===== config.mk =====
export PLATFORM = asap7
export DESIGN_NAME = gate_exerciser
export DESIGN_NICKNAME = d
export VERILOG_FILES = /design/src/rtl/gate_exerciser_pkg.sv /design/src/rtl/gate_exerciser_settle_timer.sv /design/src/rtl/gate_exerciser.sv
export SDC_FILE = /design/constraint.sdc
export NUM_CORES = 1
export LEC_CHECK = 0
export BUFFER_PORTS_ARGS = -buffer_cell BUFx2_ASAP7_75t_R
export CAP_MARGIN = 10
export CORE_AREA = 1 1 8.4 8.6
export CORNER = BC
export DETAILED_ROUTE_END_ITERATION = 8
export DIE_AREA = 0 0 9.4 9.6
export GPL_TIMING_DRIVEN = 0
export PLACE_DENSITY = 0.74
export SLEW_MARGIN = 10
export SYNTH_ARGS = -nofsm -noshare
export SYNTH_HDL_FRONTEND = slang
export SYNTH_SLANG_ARGS = --single-unit

===== constraint.sdc =====
# times in ps, capacitances in fF
create_clock -name CLK -period 190 [get_ports CLK]
set_clock_uncertainty 15 [all_clocks]
set_input_delay 28.5 -clock CLK [delete_from_list [all_inputs] [get_ports CLK]]
set_output_delay 28.5 -clock CLK [all_outputs]
set_load 0.5 [all_outputs]

===== src/rtl/gate_exerciser_pkg.sv =====
// Shared definitions for the gate exerciser family: FSM states, the fixed
// vector order applied to each gate, and truth tables for common 2-input gates.
package gate_exerciser_pkg;

    typedef enum logic [1:0] {
        S_IDLE = 2'd0,
        S_RUN  = 2'd1,
        S_DONE = 2'd2
    } state_t;

    // {A,B} applied to the gate under test, in order
    localparam logic [1:0] VEC0 = 2'b11;
    localparam logic [1:0] VEC1 = 2'b01;
    localparam logic [1:0] VEC2 = 2'b10;
    localparam logic [1:0] VEC3 = 2'b00;

    // Truth tables indexed by {A,B}
    localparam logic [3:0] TT_OR   = 4'b1110;
    localparam logic [3:0] TT_AND  = 4'b1000;
    localparam logic [3:0] TT_NAND = 4'b0111;
    localparam logic [3:0] TT_NOR  = 4'b0001;
    localparam logic [3:0] TT_XOR  = 4'b0110;

    localparam int SETTLE_W = 8;

    // Map a vector index onto the {A,B} pair it applies
    function automatic logic [1:0] vec_ab(input logic [1:0] v);
        case (v)
            2'd0:    vec_ab = VEC0;
            2'd1:    vec_ab = VEC1;
            2'd2:    vec_ab = VEC2;
            default: vec_ab = VEC3;
        endcase
    endfunction

    // Put one bit onto lane g of a 4-gate bus, all other lanes low
    function automatic logic [3:0] lane(input logic [1:0] g, input logic val);
        lane    = 4'b0000;
        lane[g] = val;
    endfunction

endpackage


===== src/rtl/gate_exerciser_settle_timer.sv =====
// Loadable down-counter. Loaded with N-1, it raises tc_o during the N-th
// cycle after the load, so the owner acts on exactly the N-th edge.
module gate_exerciser_settle_timer
    import gate_exerciser_pkg::*;
#(
    parameter int W = SETTLE_W
) (
    input  logic         clk_i,
    input  logic         rst_i,
    input  logic         load_i,
    input  logic [W-1:0] load_val_i,
    input  logic         en_i,
    output logic         tc_o
);

    logic [W-1:0] count_q;
    logic [W-1:0] count_d;

    // Load wins over counting; the counter parks at zero until reloaded
    always_comb begin
        count_d = count_q;
        if (load_i) begin
            count_d = load_val_i;
        end else if (en_i && (count_q != '0)) begin
            count_d = count_q - 1'b1;
        end
    end

    // Counter register
    always_ff @(posedge clk_i or posedge rst_i) begin
        if (rst_i) begin
            count_q <= '0;
        end else begin
            count_q <= count_d;
        end
    end

    assign tc_o = en_i && (count_q == '0);

endmodule


===== src/rtl/gate_exerciser.sv =====
// Drives each gate of a quad 2-input device through four {A,B} vectors,
// checks Y after a settle interval and reports pass or the first failure.
//
// Handshake: START is a level request, accepted only in IDLE or DONE on a
// rising edge; while BUSY=1 it is ignored. DONE stays high with PASS and
// FAIL_GATE/FAIL_VEC stable until the next accepted START or RST, so a held
// START deliberately re-triggers a run on the edge after DONE rises.
module gate_exerciser
    import gate_exerciser_pkg::*;
#(
    parameter int unsigned SETTLE_CYCLES = 2,
    parameter logic [3:0]  EXPECT        = TT_OR
) (
    input  logic       CLK,
    input  logic       RST,
    input  logic       START,
    input  logic [3:0] Y,
    output logic [3:0] A,
    output logic [3:0] B,
    output logic       BUSY,
    output logic       DONE,
    output logic       PASS,
    output logic [1:0] FAIL_GATE,
    output logic [1:0] FAIL_VEC,
    output state_t     dbg_state_o
);

    localparam logic [SETTLE_W-1:0] LOAD_VAL = SETTLE_W'(SETTLE_CYCLES - 1);

    state_t     state_q;
    logic [1:0] gate_q;
    logic [1:0] vec_q;
    logic [3:0] a_q;
    logic [3:0] b_q;
    logic       busy_q;
    logic       done_q;
    logic       pass_q;
    logic [1:0] fail_gate_q;
    logic [1:0] fail_vec_q;

    logic       tc;
    logic       accept;
    logic       y_bad;
    logic       last_vec;
    logic       advance;
    logic [1:0] vec_d;
    logic [1:0] gate_d;
    logic [1:0] ab_cur;
    logic [1:0] ab_d;

    // Compare and sequencing decode for the vector currently on the pins
    always_comb begin
        ab_cur   = vec_ab(vec_q);
        y_bad    = (Y[gate_q] !== EXPECT[ab_cur]);
        last_vec = (gate_q == 2'd3) && (vec_q == 2'd3);
        accept   = START && (state_q != S_RUN);
        advance  = (state_q == S_RUN) && tc && !y_bad && !last_vec;
        vec_d    = vec_q + 2'd1;
        gate_d   = (vec_q == 2'd3) ? gate_q + 2'd1 : gate_q;
        ab_d     = vec_ab(vec_d);
    end

    gate_exerciser_settle_timer #(
        .W(SETTLE_W)
    ) u_settle (
        .clk_i      (CLK),
        .rst_i      (RST),
        .load_i     (accept || advance),
        .load_val_i (LOAD_VAL),
        .en_i       (state_q == S_RUN),
        .tc_o       (tc)
    );

    // Run FSM with registered drive and result outputs
    always_ff @(posedge CLK or posedge RST) begin
        if (RST) begin
            state_q     <= S_IDLE;
            gate_q      <= 2'd0;
            vec_q       <= 2'd0;
            a_q         <= 4'b0000;
            b_q         <= 4'b0000;
            busy_q      <= 1'b0;
            done_q      <= 1'b0;
            pass_q      <= 1'b0;
            fail_gate_q <= 2'd0;
            fail_vec_q  <= 2'd0;
        end else begin
            case (state_q)
                S_IDLE, S_DONE: begin
                    if (START) begin
                        state_q     <= S_RUN;
                        gate_q      <= 2'd0;
                        vec_q       <= 2'd0;
                        a_q         <= lane(2'd0, VEC0[1]);
                        b_q         <= lane(2'd0, VEC0[0]);
                        busy_q      <= 1'b1;
                        done_q      <= 1'b0;
                        pass_q      <= 1'b0;
                        fail_gate_q <= 2'd0;
                        fail_vec_q  <= 2'd0;
                    end
                end
                S_RUN: begin
                    if (tc) begin
                        if (y_bad || last_vec) begin
                            state_q <= S_DONE;
                            a_q     <= 4'b0000;
                            b_q     <= 4'b0000;
                            busy_q  <= 1'b0;
                            done_q  <= 1'b1;
                            pass_q  <= !y_bad;
                            if (y_bad) begin
                                fail_gate_q <= gate_q;
                                fail_vec_q  <= vec_q;
                            end
                        end else begin
                            vec_q  <= vec_d;
                            gate_q <= gate_d;
                            a_q    <= lane(gate_d, ab_d[1]);
                            b_q    <= lane(gate_d, ab_d[0]);
                        end
                    end
                end
                default: begin
                    state_q <= S_IDLE;
                end
            endcase
        end
    end

    assign A           = a_q;
    assign B           = b_q;
    assign BUSY        = busy_q;
    assign DONE        = done_q;
    assign PASS        = pass_q;
    assign FAIL_GATE   = fail_gate_q;
    assign FAIL_VEC    = fail_vec_q;
    assign dbg_state_o = state_q;

endmodule


### After elaboration in Yosys (flattened, before gate mapping)

Index checks and enable logic that the tools add are counted.

| storage, ports and cells | value |
|---|---|
| register bits | 29 |
| output and inout bits | 17 |
| bits in read-only memories | 0 |
| memories kept | 0 |
| input bits | 7 |
| memory bits (writable) | 0 |
| latch bits | 0 |

| operators by class | value |
|---|---|
| multiplexer cells | 48 |
| div/mod/pow operators | 0 |
| bitwise logic cells | 2 |
| order comparisons | 4 |
| equality and inequality tests | 15 |
| reductions and logical operators | 25 |
| add/subtract/negate cells | 3 |
| shift-type cells | 0 |
| multiply operators | 0 |

Operators with widths:

| operator | count |
|---|---|
| $mux 2 | 15 |
| $mux 4 | 5 |
| $pmux 2 s2 | 5 |
| $mux 8 | 2 |
| $pmux 4 s2 | 2 |
| $pmux 2 s3 | 2 |
| $mux 1 | 11 |
| $eq 2x2->1 const B | 5 |
| $ne 2x2->1 const B | 5 |
| $lt 2x3->1 const B | 3 |
| $and 4x4->4 | 2 |
| $logic_and 1x1->1 | 8 |
| $logic_not 8->1 | 1 |
| $reduce_and 4->1 | 2 |
| $reduce_bool 8->1 | 1 |
| $sub 8x1->8 const B | 1 |
| $eq 2x1->1 const B | 3 |
| $logic_not 2->1 | 3 |
| $pmux 1 s2 | 3 |
| $reduce_and 3->1 | 2 |
| $reduce_and 5->1 | 1 |
| $add 2x1->2 const B | 2 |
| $bmux 1 s2 | 2 |
| $reduce_bool 2->1 | 2 |
| other kinds (7) | 9 |

### Depth between registers and ports, before layout

Gate-level depths: netlist of the first run.

| logic depth | value |
|---|---|
| word-level depth | 10 |
| gate-level depth with buffers | 7 |
| depth with buffers taken out | 5 |

### By module

From an unflattened synthesis of the first run, not the netlist that was laid out.

| second synthesis, totals | value |
|---|---|
| cells, all modules | 195 |
| area, all modules | 27.585 µm² |

Modules (own cells, without submodules):

| module | cells an instance | times used | area an instance (µm²) |
|---|---|---|---|
| gate_exerciser | 128 | 1 | 17.511 |
| gate_exerciser_settle_timer | 67 | 1 | 10.075 |

### Worst setup path after synthesis of the first run

OpenSTA, ideal clock, no wires.

| path | value |
|---|---|
| path type | reg2reg |
| start point | register u_settle.count_q[0] |
| end point | register gate_q[0] |
| period minus slack after synthesis | 220.4 ps |
| data arrival time | 190.8 ps |
| path buffers | 2 |
| cell stages (with the launch flop) | 8 |
| path slack | -30.4 ps |
| library setup time | 14.6 ps |
| cell sequence | DFFASRHQNx1 AND4x1 BUFx6f AOI211x1 BUFx6f NOR2x2 AND5x1 OR2x2 |

| between the ends | value |
|---|---|
| longest elaborated chain between the ends | 4 |

Ends and longest elaborated chain:

| item | line | RTL |
|---|---|---|
| start: declaration | gate_exerciser_settle_timer.sv:16 | `logic [W-1:0] count_q;` |
| start signal: assignment | gate_exerciser_settle_timer.sv:34 | `count_q <= count_d;` |
| $logic_not 8->1 | gate_exerciser_settle_timer.sv:38 | `assign tc_o = en_i && (count_q == '0);` |
| $logic_and 1x1->1 | gate_exerciser_settle_timer.sv:38 |  |
| $ne 2x2->1 (no source line) | -- |  |
| $reduce_and 4->1 (no source line) | -- |  |
| end signal: assignment | gate_exerciser.sv:118 | `gate_q <= gate_d;` |
| end: declaration | gate_exerciser.sv:31 | `logic [1:0] gate_q;` |

Every way passes these cells.
A chain may end at the register's enable or synchronous reset.

### Final worst setup path of the first run

| path | value |
|---|---|
| start point | register u_settle.count_q[6] |
| end point | register gate_q[0] |

The elaborated chain is that of the path after synthesis.

==> impl_metrics.ini, run 1 <==
[outcome]
run_status = finished, violations left
violations_in_the_final_reports = setup timing

[place]
dpl.hpwl_um = 384.7
gp_congestion = 0.5294
dpl-instance-area_um2 = 32.18
io_buffers = 23

[global_routing]
grt_first_pass_wirelength_um = 872
first_global_vias = 1932
grt.total_usage_pct = 7.717
grt_max_degree = 30
grt_overflow_total = 0

[die]
pin_count = 24
design.core.area_um2 = 53.54
die_width_um = 9.400
fp.dieArea_um2 = 90.24
initial_utilization_pct = 51.52
die_height_um = 9.600
fp-row-count = 27

[job]
max_cap_violations = 0

[logic_synthesis]
yosys.cell_types.count = 37
syn-instance-count = 197
synth_warnings = 1
netlist_area_um2 = 27.59
dominantRegCellSynth = DFFASRHQNx1
yosysSeqAreaShare_pct = 39.85
ys_ff_latch = 29
yosysTopAreaCellShare_pct = 39.85
synth_async_sr_flop_share_pct = 100.0
synth.top_cells.by_area = DFFASRHQNx1, OA21x2, INVx1, AND3x1, AO21x1
syn_avg_cell_area_um2 = 0.1400
yosys.area.top_type = DFFASRHQNx1
count_leader_synth = DFFASRHQNx1
synth_top_cells_by_count = DFFASRHQNx1, INVx1, OA21x2

[pwr]
ir_worst_vdd_uv = 9843
power.density_cell_area_mw_per_mm2 = 44090
combinationalPowerShare_pct = 68.1
switchingPower_uw = 646.2
totalPowerFinal_uw = 1554
pwr-share-clk_pct = 9.8
internal_power_uw = 907.7
switching_share_pct = 41.59
seq_power_share_pct = 22.1
power_leakage_uw = 0.01870

[layout]
num-nets-final = 284
layout_overhead_on_the_synthesized_area_pct = 27.75
drive_above_1_share_pct = 41.37
antenna_cells = 0
layout_filler_cell_count = 282
stdcell_area_um2 = 35.24
final-seq-area_um2 = 10.99
multi_input_area_um2 = 14.57

[min_path]
hold_path.startpoint = START
worst_hold_path_type = in -> reg
hold_end = dbg_state_o[0]
worstHoldPathCells = 3

[sta]
slew_headroom_pct = 43.60
ratio_of_final_minimum_period_to_clock_period_pct = 111.5
final_critical_path_setup_slack_ps = -21.94
transition_time_at_the_pin_with_the_least_slew_margin_ps = 180.5
max_clock_freq_mhz = 4718
final-setup-viol-count = 22
timing.final.crit_period_ps = 211.9
hold_viol = 0
final-max-slew-violation-count = 0
rsz0062_at_grt = true

[detailed_routing]
postRouteAntennaNets = 0
detail_route.drc_violations = 0
via_per_inst = 6.515
detail_route.first_pass.iterations = 4
via_count = 2163
wl_um = 547
drt-wirelength-per-cell_um = 1.648
drt_iter0_drc = 36

[clock_network]
clock_path_buffers = 2
tritoncts = built
path_clk_slew_ps = 21
clock-root-buffer = BUFx2
clkLatencyLatePin_ps = 37
ctsHtreeMaxLevel = 2
tritoncts.num_buffers = 5
clock-sinks = 29

[worst_setup_path]
worst_ep_arrival_time_ps = 221
regToRegEndpoint = gate_q[0]
cell_depth_of_the_worst_flop_to_flop_path = 6
ff2ff_setup_slack_ps = -22
timing_worst_setup_path_type = reg -> reg
regToRegStartpoint = u_settle.count_q[6]
crit_path_end_kind = flip-flop
worst_setup_path_start_kind = flip-flop
worst-path-max-fanout = 6
cp_data_required_time_ps = 199
==> cells by family (layout without fill, tap and decap cells) <==
group | Yosys count | in the layout | synth area share (%)
flip-flops | 29 | 29 | 39.85
buffers and inverters | 40 | 93 | 8.457
XOR/XNOR | 3 | 3 | 1.744
AO/OA/AOI/OAI | 67 | 67 | 29.92
other | 1 | 29 | 0.1586
AND/OR/NAND/NOR | 57 | 57 | 19.87
==> state kept, by name, indices dropped and copies added, names as in the netlist, 2 cells and up <==
name / cells
B: 4
vec_q: 2
A: 4
FAIL_GATE: 2
u_settle.count_q: 8
dbg_state_o: 2
gate_q: 2
FAIL_VEC: 2
==> final cells by class <==
class,count,share of cell area [%]
plain buffers,8,2.400
multi-input cells,127,41.33
tie cells,29,3.599
clock buffers,7,1.738
clock inverters,1,0.2069
inverters,31,4.137
flip-flops and latches,29,31.20
repair buffers,46,10.92
well taps,54,4.468
==> per-stage QoR <==
| stage | setup WS [ps] | instances | hold WS [ps] | setup TNS, ps | util (%) |
|---|---|---|---|---|---|
| floorplan | -28.62 | 225 | 20.99 | -268.5 | - |
| global placement | -39.09 | 302 | 23.28 | -523.9 | 60.10 |
| detailed placement | -38.69 | 302 | 25.44 | -532.5 | 60.10 |
| global route | -26.00 | 332 | 7.918 | -375.0 | 65.82 |
| CTS | -28.95 | 325 | 8.154 | -407.1 | 64.30 |
| finish | -21.94 | 332 | 9.015 | -288.1 | 65.82 |
==> layout by cell type, fill, tap and decap left out, types with 2 or more instances in the layout <==
master,instances
AND2x2,9
AND2x4,2
AND3x1,11
AND4x1,3
AND4x2,2
AO211x2,4
AO21x1,12
AO221x1,4
AO22x1,3
AO32x1,8
AOI211x1,5
AOI21x1,4
BUFx2,32
BUFx3,22
BUFx6f,6
DFFASRHQNx1,29
INVx1,28
INVx2,2
NAND2x1,4
NOR2x1,6
NOR2x2,3
OA211x2,6
OA21x2,13
OAI21x1,6
OR2x2,3
OR3x1,5
OR4x1,2
TIEHIx1,29
XNOR2x2,3
==> worst max-delay path by stage <==
stage                     slack, ps           startpoint        end  cells past startpoint
after floorplan                 -29  u_settle.count_q[0]  gate_q[0]                      7
after global placement          -39  u_settle.count_q[0]  gate_q[0]                      7
after detailed placement        -39  u_settle.count_q[0]  gate_q[0]                      7
after CTS                       -29  u_settle.count_q[1]  gate_q[0]                      7
after global routing            -26  u_settle.count_q[6]  gate_q[0]                      6
final                           -22  u_settle.count_q[6]  gate_q[0]                      6
==> power by group through the flow <==
stage | sequential [µW] | clock, µW | combinational [µW]
final | 344 | 152 | 1060
after detailed placement | 366 | 0 | 906
after CTS | 351 | 153 | 997
after floorplan | 359 | 0 | 777
after global routing | 347 | 159 | 1100
after global placement | 364 | 0 | 898
==> repair_timing <==
action / in CTS / in global routing
hold buffers: 1 / 0
gates resized for setup: 5 / 8
hold endpoints to repair: 1 / 0
endpoints found under the setup margin: 25 / 27
pin swaps: 11 / 3
gates cloned: 0 / 1
setup buffers: 14 / 8
==> per-layer routing <==
| layer | wire length [µm] | vias up | track usage, % |
|---|---|---|---|
| M7 | 0 | - | 0 |
| M4 | 53 | 22 | 2.235 |
| M3 | 283 | 138 | 16.28 |
| M1 | - | 828 | - |
| M2 | 194 | 1175 | 16.23 |
| M5 | 15 | 0 | 2.775 |
| M6 | 0 | 0 | 0 |
==> worst max-delay path, stage by stage, from the launching register on <==
cell and delay, ps:
DFFASRHQNx1 54, AND4x2 30, AOI211x1 20, BUFx6f 20, NOR2x2 12, AND5x1 32, OR2x2 15
Note: power is estimated with default switching activity, not from simulation.
==> run 2, diff against run 1 <==
ABC_AREA = 1   (was unset)
CORE_AREA = 1 1 8.1 8.3   (was 1 1 8.4 8.6)
DIE_AREA = 0 0 9.1 9.3   (was 0 0 9.4 9.6)
==> impl_metrics.ini, run 2 <==
[outcome]
run_status = finished, violations left
violations_in_the_final_reports = setup timing

[global_routing]
first_global_vias = 1831
grt_max_degree = 30
grt_overflow_total = 0
grt.total_usage_pct = 7.463
grt_first_pass_wirelength_um = 796

[pwr]
power.density_cell_area_mw_per_mm2 = 42160
power_leakage_uw = 0.01927
totalPowerFinal_uw = 1475
ir_worst_vdd_uv = 11490

[logic_synthesis]
simple_gate_share_of_the_synthesized_area_pct = 26.88
syn_avg_cell_area_um2 = 0.1353
synth_compound_area_share_pct = 20.28
count_leader_synth = NAND2x1
synth_warnings = 1
combinational_family_with_the_most_area_after_synthesis = simple AND/OR/NAND/NOR gates
syn-instance-count = 186
ys_ff_latch = 29
yosys.cell_types.count = 23
synth.top_cells.by_area = DFFASRHQNx1, NAND2x1, OAI21x1, NOR2x1, AOI21x1
post_synth_xor_area_fraction_pct = 1.912
yosysSeqAreaShare_pct = 43.68
synth-adder-area-share_pct = 0
synth_top_cells_by_count = NAND2x1, DFFASRHQNx1, INVx1
yosys.area.top_type = DFFASRHQNx1
synth_async_sr_flop_share_pct = 100.0
yosysTopAreaCellShare_pct = 43.68
dominantRegCellSynth = DFFASRHQNx1
netlist_area_um2 = 25.17

[layout]
drive_above_1_share_pct = 37.23
num-nets-final = 288
antenna_cells = 0
most-common-layout-cells = BUFx3, DFFASRHQNx1, TIEHIx1, BUFx2, INVx1
multi_input_area_um2 = 13.37
final_common_cell = BUFx3
max_flop_register = u_settle.count_q
final-seq-area_um2 = 10.99
largest_reg_flops = 8
layout_filler_cell_count = 270
layout_overhead_on_the_synthesized_area_pct = 39.05

[clock_network]
tritoncts.num_buffers = 5
clock_path_buffers = 2
clkLatencyLatePin_ps = 37
clock-root-buffer = BUFx2
ctsHtreeMaxLevel = 2
clock-sinks = 29
tritoncts = built
path_clk_slew_ps = 20

[die]
design.core.area_um2 = 49.66
fp-row-count = 26
die_width_um = 9.100
initial_utilization_pct = 50.68
die_height_um = 9.300
fp.dieArea_um2 = 84.63
pin_count = 24

[worst_setup_path]
crit_path_end_kind = flip-flop
cp_data_required_time_ps = 198
critPathMaxStageDelay_ps = 41
crit_chain = BUFx3 -> NAND2x1 -> NAND2x1 -> NOR2x1 -> OAI21x1 -> AOI21x1 -> BUFx3 -> NOR2x2 -> NOR2x1 -> AO21x1
worst-path-max-fanout = 5
timing_worst_setup_path_type = reg -> reg
cp_slowest_cell = DFFASRHQNx1
worst_ep_arrival_time_ps = 221
worst_setup_path_start_kind = flip-flop

[sta]
final-max-slew-violation-count = 0
hold_viol = 0
final-setup-viol-count = 29
final_critical_path_setup_slack_ps = -22.73
rsz0062_at_grt = true
setup_total_negative_slack_ps = -532.8
slew_headroom_pct = 43.69
transition_time_at_the_pin_with_the_least_slew_margin_ps = 180.2
ratio_of_final_minimum_period_to_clock_period_pct = 112.0
max_clock_freq_mhz = 4701
timing.final.crit_period_ps = 212.7

[detailed_routing]
detail_route.first_pass.iterations = 2
drt-wirelength-per-cell_um = 1.416
wl_um = 473
via_per_inst = 5.566
detail_route.drc_violations = 0
via_count = 1859
postRouteAntennaNets = 0
drt_iter0_drc = 16

[min_path]
worst_hold_path_type = in -> reg

[place]
pre_cts_ws_ps = -50.35
io_buffers = 23
gp_congestion = 0.4874
dpl.hpwl_um = 308.2

[job]
max_cap_violations = 0
run 2: per-layer routing:
metal / up-vias / wire, µm / global-route usage, %
M7: - / 0 / 0
M6: 0 / 0 / 0
M5: 0 / 14 / 2.302
M4: 18 / 34 / 2.666
M3: 68 / 249 / 15.72
M2: 1026 / 175 / 15.58
M1: 747 / - / -
run 2: area by class of cell:
class	count	area share, %
Inverter	32	4.792
Buffer	3	0.9167
Sequential cell	29	31.42
Clock buffer	8	2.583
Timing Repair Buffer	59	14.13
Multi-Input combinational cell	122	38.21
Tap cell	52	4.333
Tie cell	29	3.625
run 2: stage by stage:
stage                     cell area (µm²)  utilization, %  hold slack [ps]  instances
final                               34.99           70.46            1.875        334
after detailed placement            29.99           60.39            23.03        289
after floorplan                     26.80               -            20.58        214
after CTS                           34.80           70.08            1.970        332
after global routing                34.99           70.46            1.018        334
after global placement              29.99           60.39            21.75        289
run 2: kinds of logic after synthesis:
logic type | count (synthesis)
buf+inv | 35
simple gates | 73
flops | 29
other cells | 1
xor+xnor | 3
compound gates | 45
run 2: timing repair:
action / CTS / global route
setup buffers: 34 / 2
cloned: 1 / 0
hold buffers: 0 / 0
pin swaps: 24 / 10
endpoints found under the hold margin: 0 / 0
gates resized for setup: 18 / 1
setup endpoints to repair: 29 / 29
run 2: report_power, final:
group / switching (µW) / internal, µW / total [µW]
sequential: 41.3 / 259 / 300
clock: 79.4 / 113 / 192
combinational: 547 / 436 / 983
run 2: worst max-delay path, delay by kind of cell, from the launching register on:
| family | cells | cell delay, ps |
|---|---|---|
| buffers and inverters | 2 | 41 |
| AOI/OAI and AO/OA | 3 | 42 |
| and+or+nand+nor | 5 | 58 |
| DFF | 1 | 41 |
run 2: final timing paths:
check                                           end  slack [ps]  cells past startpoint                 from
worst max register to register          FAIL_VEC[1]         -23                     10            gate_q[0]
min in group asynchronous                      B[2]          18                      2                  RST
max in group asynchronous       u_settle.count_q[2]         110                      2                  RST
worst min-delay path            u_settle.count_q[1]           2                      4                START
worst min register to register  u_settle.count_q[7]          22                      1  u_settle.count_q[7]
worst max-delay path                    FAIL_VEC[1]         -23                     10            gate_q[0]
==> run 3, diff against run 2 <==
CORE_AREA = 1 1 8.4 7.1   (was 1 1 8.1 8.3)
DIE_AREA = 0 0 9.4 8.1   (was 0 0 9.1 9.3)
PLACE_DENSITY = 0.81   (was 0.74)
REMOVE_ABC_BUFFERS = 1   (was unset)
clock period = 247 ps   (was 190 ps; I/O delays follow)
==> impl_metrics.ini, run 3 (same netlist as run 2, synthesis figures left out) <==
[clock_network]
clkLatencyLatePin_ps = 36
tritoncts.num_buffers = 5
hold_buf_count_cts = 0
clock-sinks = 29
ctsHtreeMaxLevel = 2
clock-root-buffer = BUFx2
tritoncts = built
path_clk_slew_ps = 20
clock_path_buffers = 2

[layout]
final_std_cells_w_o_fill = 294
num-nets-final = 257
layout_filler_cell_count = 242
drive_above_1_share_pct = 22.80
most-common-layout-cells = NAND2x1, DFFASRHQNx1, TIEHIx1, BUFx2, INVx1
post_route_utilization_pct = 69.99
max_flop_register = u_settle.count_q
largest_reg_flops = 8
final_common_cell = NAND2x1
antenna_cells = 0
layout_overhead_on_the_synthesized_area_pct = 21.32

[pwr]
switching_share_pct = 50.12
totalPowerFinal_uw = 881.0
switchingPower_uw = 441.6
pwr-share-clk_pct = 12.2
seq_power_share_pct = 27.3
combinationalPowerShare_pct = 60.6
power_leakage_uw = 0.01478
power.density_cell_area_mw_per_mm2 = 28860
internal_power_uw = 439.4
ir_worst_vdd_uv = 10680

[worst_setup_path]
crit_path_end_kind = flip-flop
regToRegStartpoint = dbg_state_o[0]
worst_setup_path_start_kind = flip-flop
worst-path-max-fanout = 7
worst_ep_arrival_time_ps = 247
cp_data_required_time_ps = 254
regToRegEndpoint = gate_q[0]
cell_depth_of_the_worst_flop_to_flop_path = 8
ff2ff_setup_slack_ps = 8
timing_worst_setup_path_type = reg -> reg

[place]
gp_congestion = 0.5089
dpl.hpwl_um = 304
pre_cts_ws_ps = -37.67
io_buffers = 23
placed_cells = 278

[global_routing]
grt_max_degree = 30
grt_overflow_total = 0
first_global_vias = 1624
grt_first_pass_wirelength_um = 698
grt.total_usage_pct = 7.115

[detailed_routing]
via_count = 1715
via_per_inst = 5.833
routed-wl-m3_um = 185
detail_route.first_pass.iterations = 2
wl_m2_um = 164
drt_iter0_drc = 40
detail_route.drc_violations = 0
wl_um = 403
drt-wirelength-per-cell_um = 1.371
routed-wl-m4_um = 41
postRouteAntennaNets = 0

[min_path]
worstHoldPathCells = 4
hold_end = u_settle.count_q[1]
worst_hold_path_type = in -> reg
hold_path.startpoint = START

[sta]
transition_time_at_the_pin_with_the_least_slew_margin_ps = 171.3
final-setup-viol-count = 0
slew_headroom_pct = 46.47
final_critical_path_setup_slack_ps = 7.859
ratio_of_final_minimum_period_to_clock_period_pct = 96.82
max_clock_freq_mhz = 4182
timing.final.crit_period_ps = 239.1
hold_viol = 0
setup_total_negative_slack_ps = 0
final-max-slew-violation-count = 0

[die]
die_width_um = 9.400
die_height_um = 8.100
design.core.area_um2 = 43.62
fp-row-count = 22
pin_count = 24
initial_utilization_pct = 57.69
fp.dieArea_um2 = 76.14

[outcome]
run_status = complete, no violations

[job]
max_cap_violations = 0
run 3: cell count changes in the layout (fill, tap and decap cells not counted), moves of 2 or more:
| cell | before | now |
|---|---|---|
| BUFx6f | 3 | 0 |
| INVx2 | 5 | 2 |
| BUFx3 | 36 | 9 |
| NOR2x2 | 5 | 3 |
| AND2x4 | 3 | 0 |
| NAND2x2 | 10 | 1 |
| AND2x2 | 2 | 5 |
| NAND2x1 | 21 | 30 |
| BUFx12 | 2 | 0 |
| INVx1 | 22 | 27 |
run 3: power groups by stage:
stage / Clock, µW / Sequential, µW / Combinational [µW]
6_report: 107 / 240 / 534
5_1_grt: 113 / 243 / 561
4_1_cts: 109 / 243 / 504
3_5_place_dp: 0 / 247 / 492
3_3_place_gp: 0 / 247 / 488
2_1_floorplan: 0 / 243 / 425
run 3: routing by layer:
| layer | part of all wire, % | track usage (%) | vias up |
|---|---|---|---|
| M1 | - | - | 683 |
| M2 | 41 | 16.37 | 937 |
| M3 | 46 | 13.21 | 78 |
| M4 | 10 | 3.398 | 17 |
| M5 | 3.0 | 2.128 | 0 |
| M6 | 0 | 0 | 0 |
| M7 | 0 | 0 | - |
run 3: final cells by class:
type | instances | area, µm² | share of cell area, %
Clock buffer | 7 | 0.6124 | 2.006
Inverter | 32 | 1.560 | 5.110
Multi-Input combinational cell | 121 | 12.35 | 40.45
Sequential cell | 29 | 10.99 | 36.01
Tap cell | 44 | 1.283 | 4.202
Tie cell | 29 | 1.268 | 4.155
Timing Repair Buffer | 32 | 2.464 | 8.071
run 3: worst max path at each step:
stage / end / slack, ps / cells past startpoint / startpoint
2_1_floorplan: gate_q[1] / -14 / 8 / u_settle.count_q[0]
3_3_place_gp: FAIL_VEC[1] / -36 / 9 / dbg_state_o[1]
3_5_place_dp: gate_q[0] / -38 / 9 / dbg_state_o[1]
4_1_cts: u_settle.count_q[0] / 4 / 10 / gate_q[0]
5_1_grt: gate_q[1] / -0.1 / 8 / dbg_state_o[0]
6_report: gate_q[0] / 8 / 8 / dbg_state_o[0]
run 3: timing repair:
action	in CTS	in global routing
setup buffers	2	7
gates resized for setup	0	1
pin swaps	0	0
endpoints found under the setup margin	23	5
run 3: critical path, stage by stage, from the launching register on:
cell and delay [ps]:
DFFASRHQNx1 52, INVx1 26, NOR2x1 14, AO21x1 27, NOR2x2 22, INVx4 15
AOI21x1 30, NAND2x1 13, OAI21x1 8
run 3: metrics by stage:
stage	instance area, µm²	hold slack [ps]
floorplan	26.16	20.58
global placement	29.12	22.37
detailed placement	29.12	22.42
CTS	29.90	11.71
global route	30.53	11.83
finish	30.53	12.45
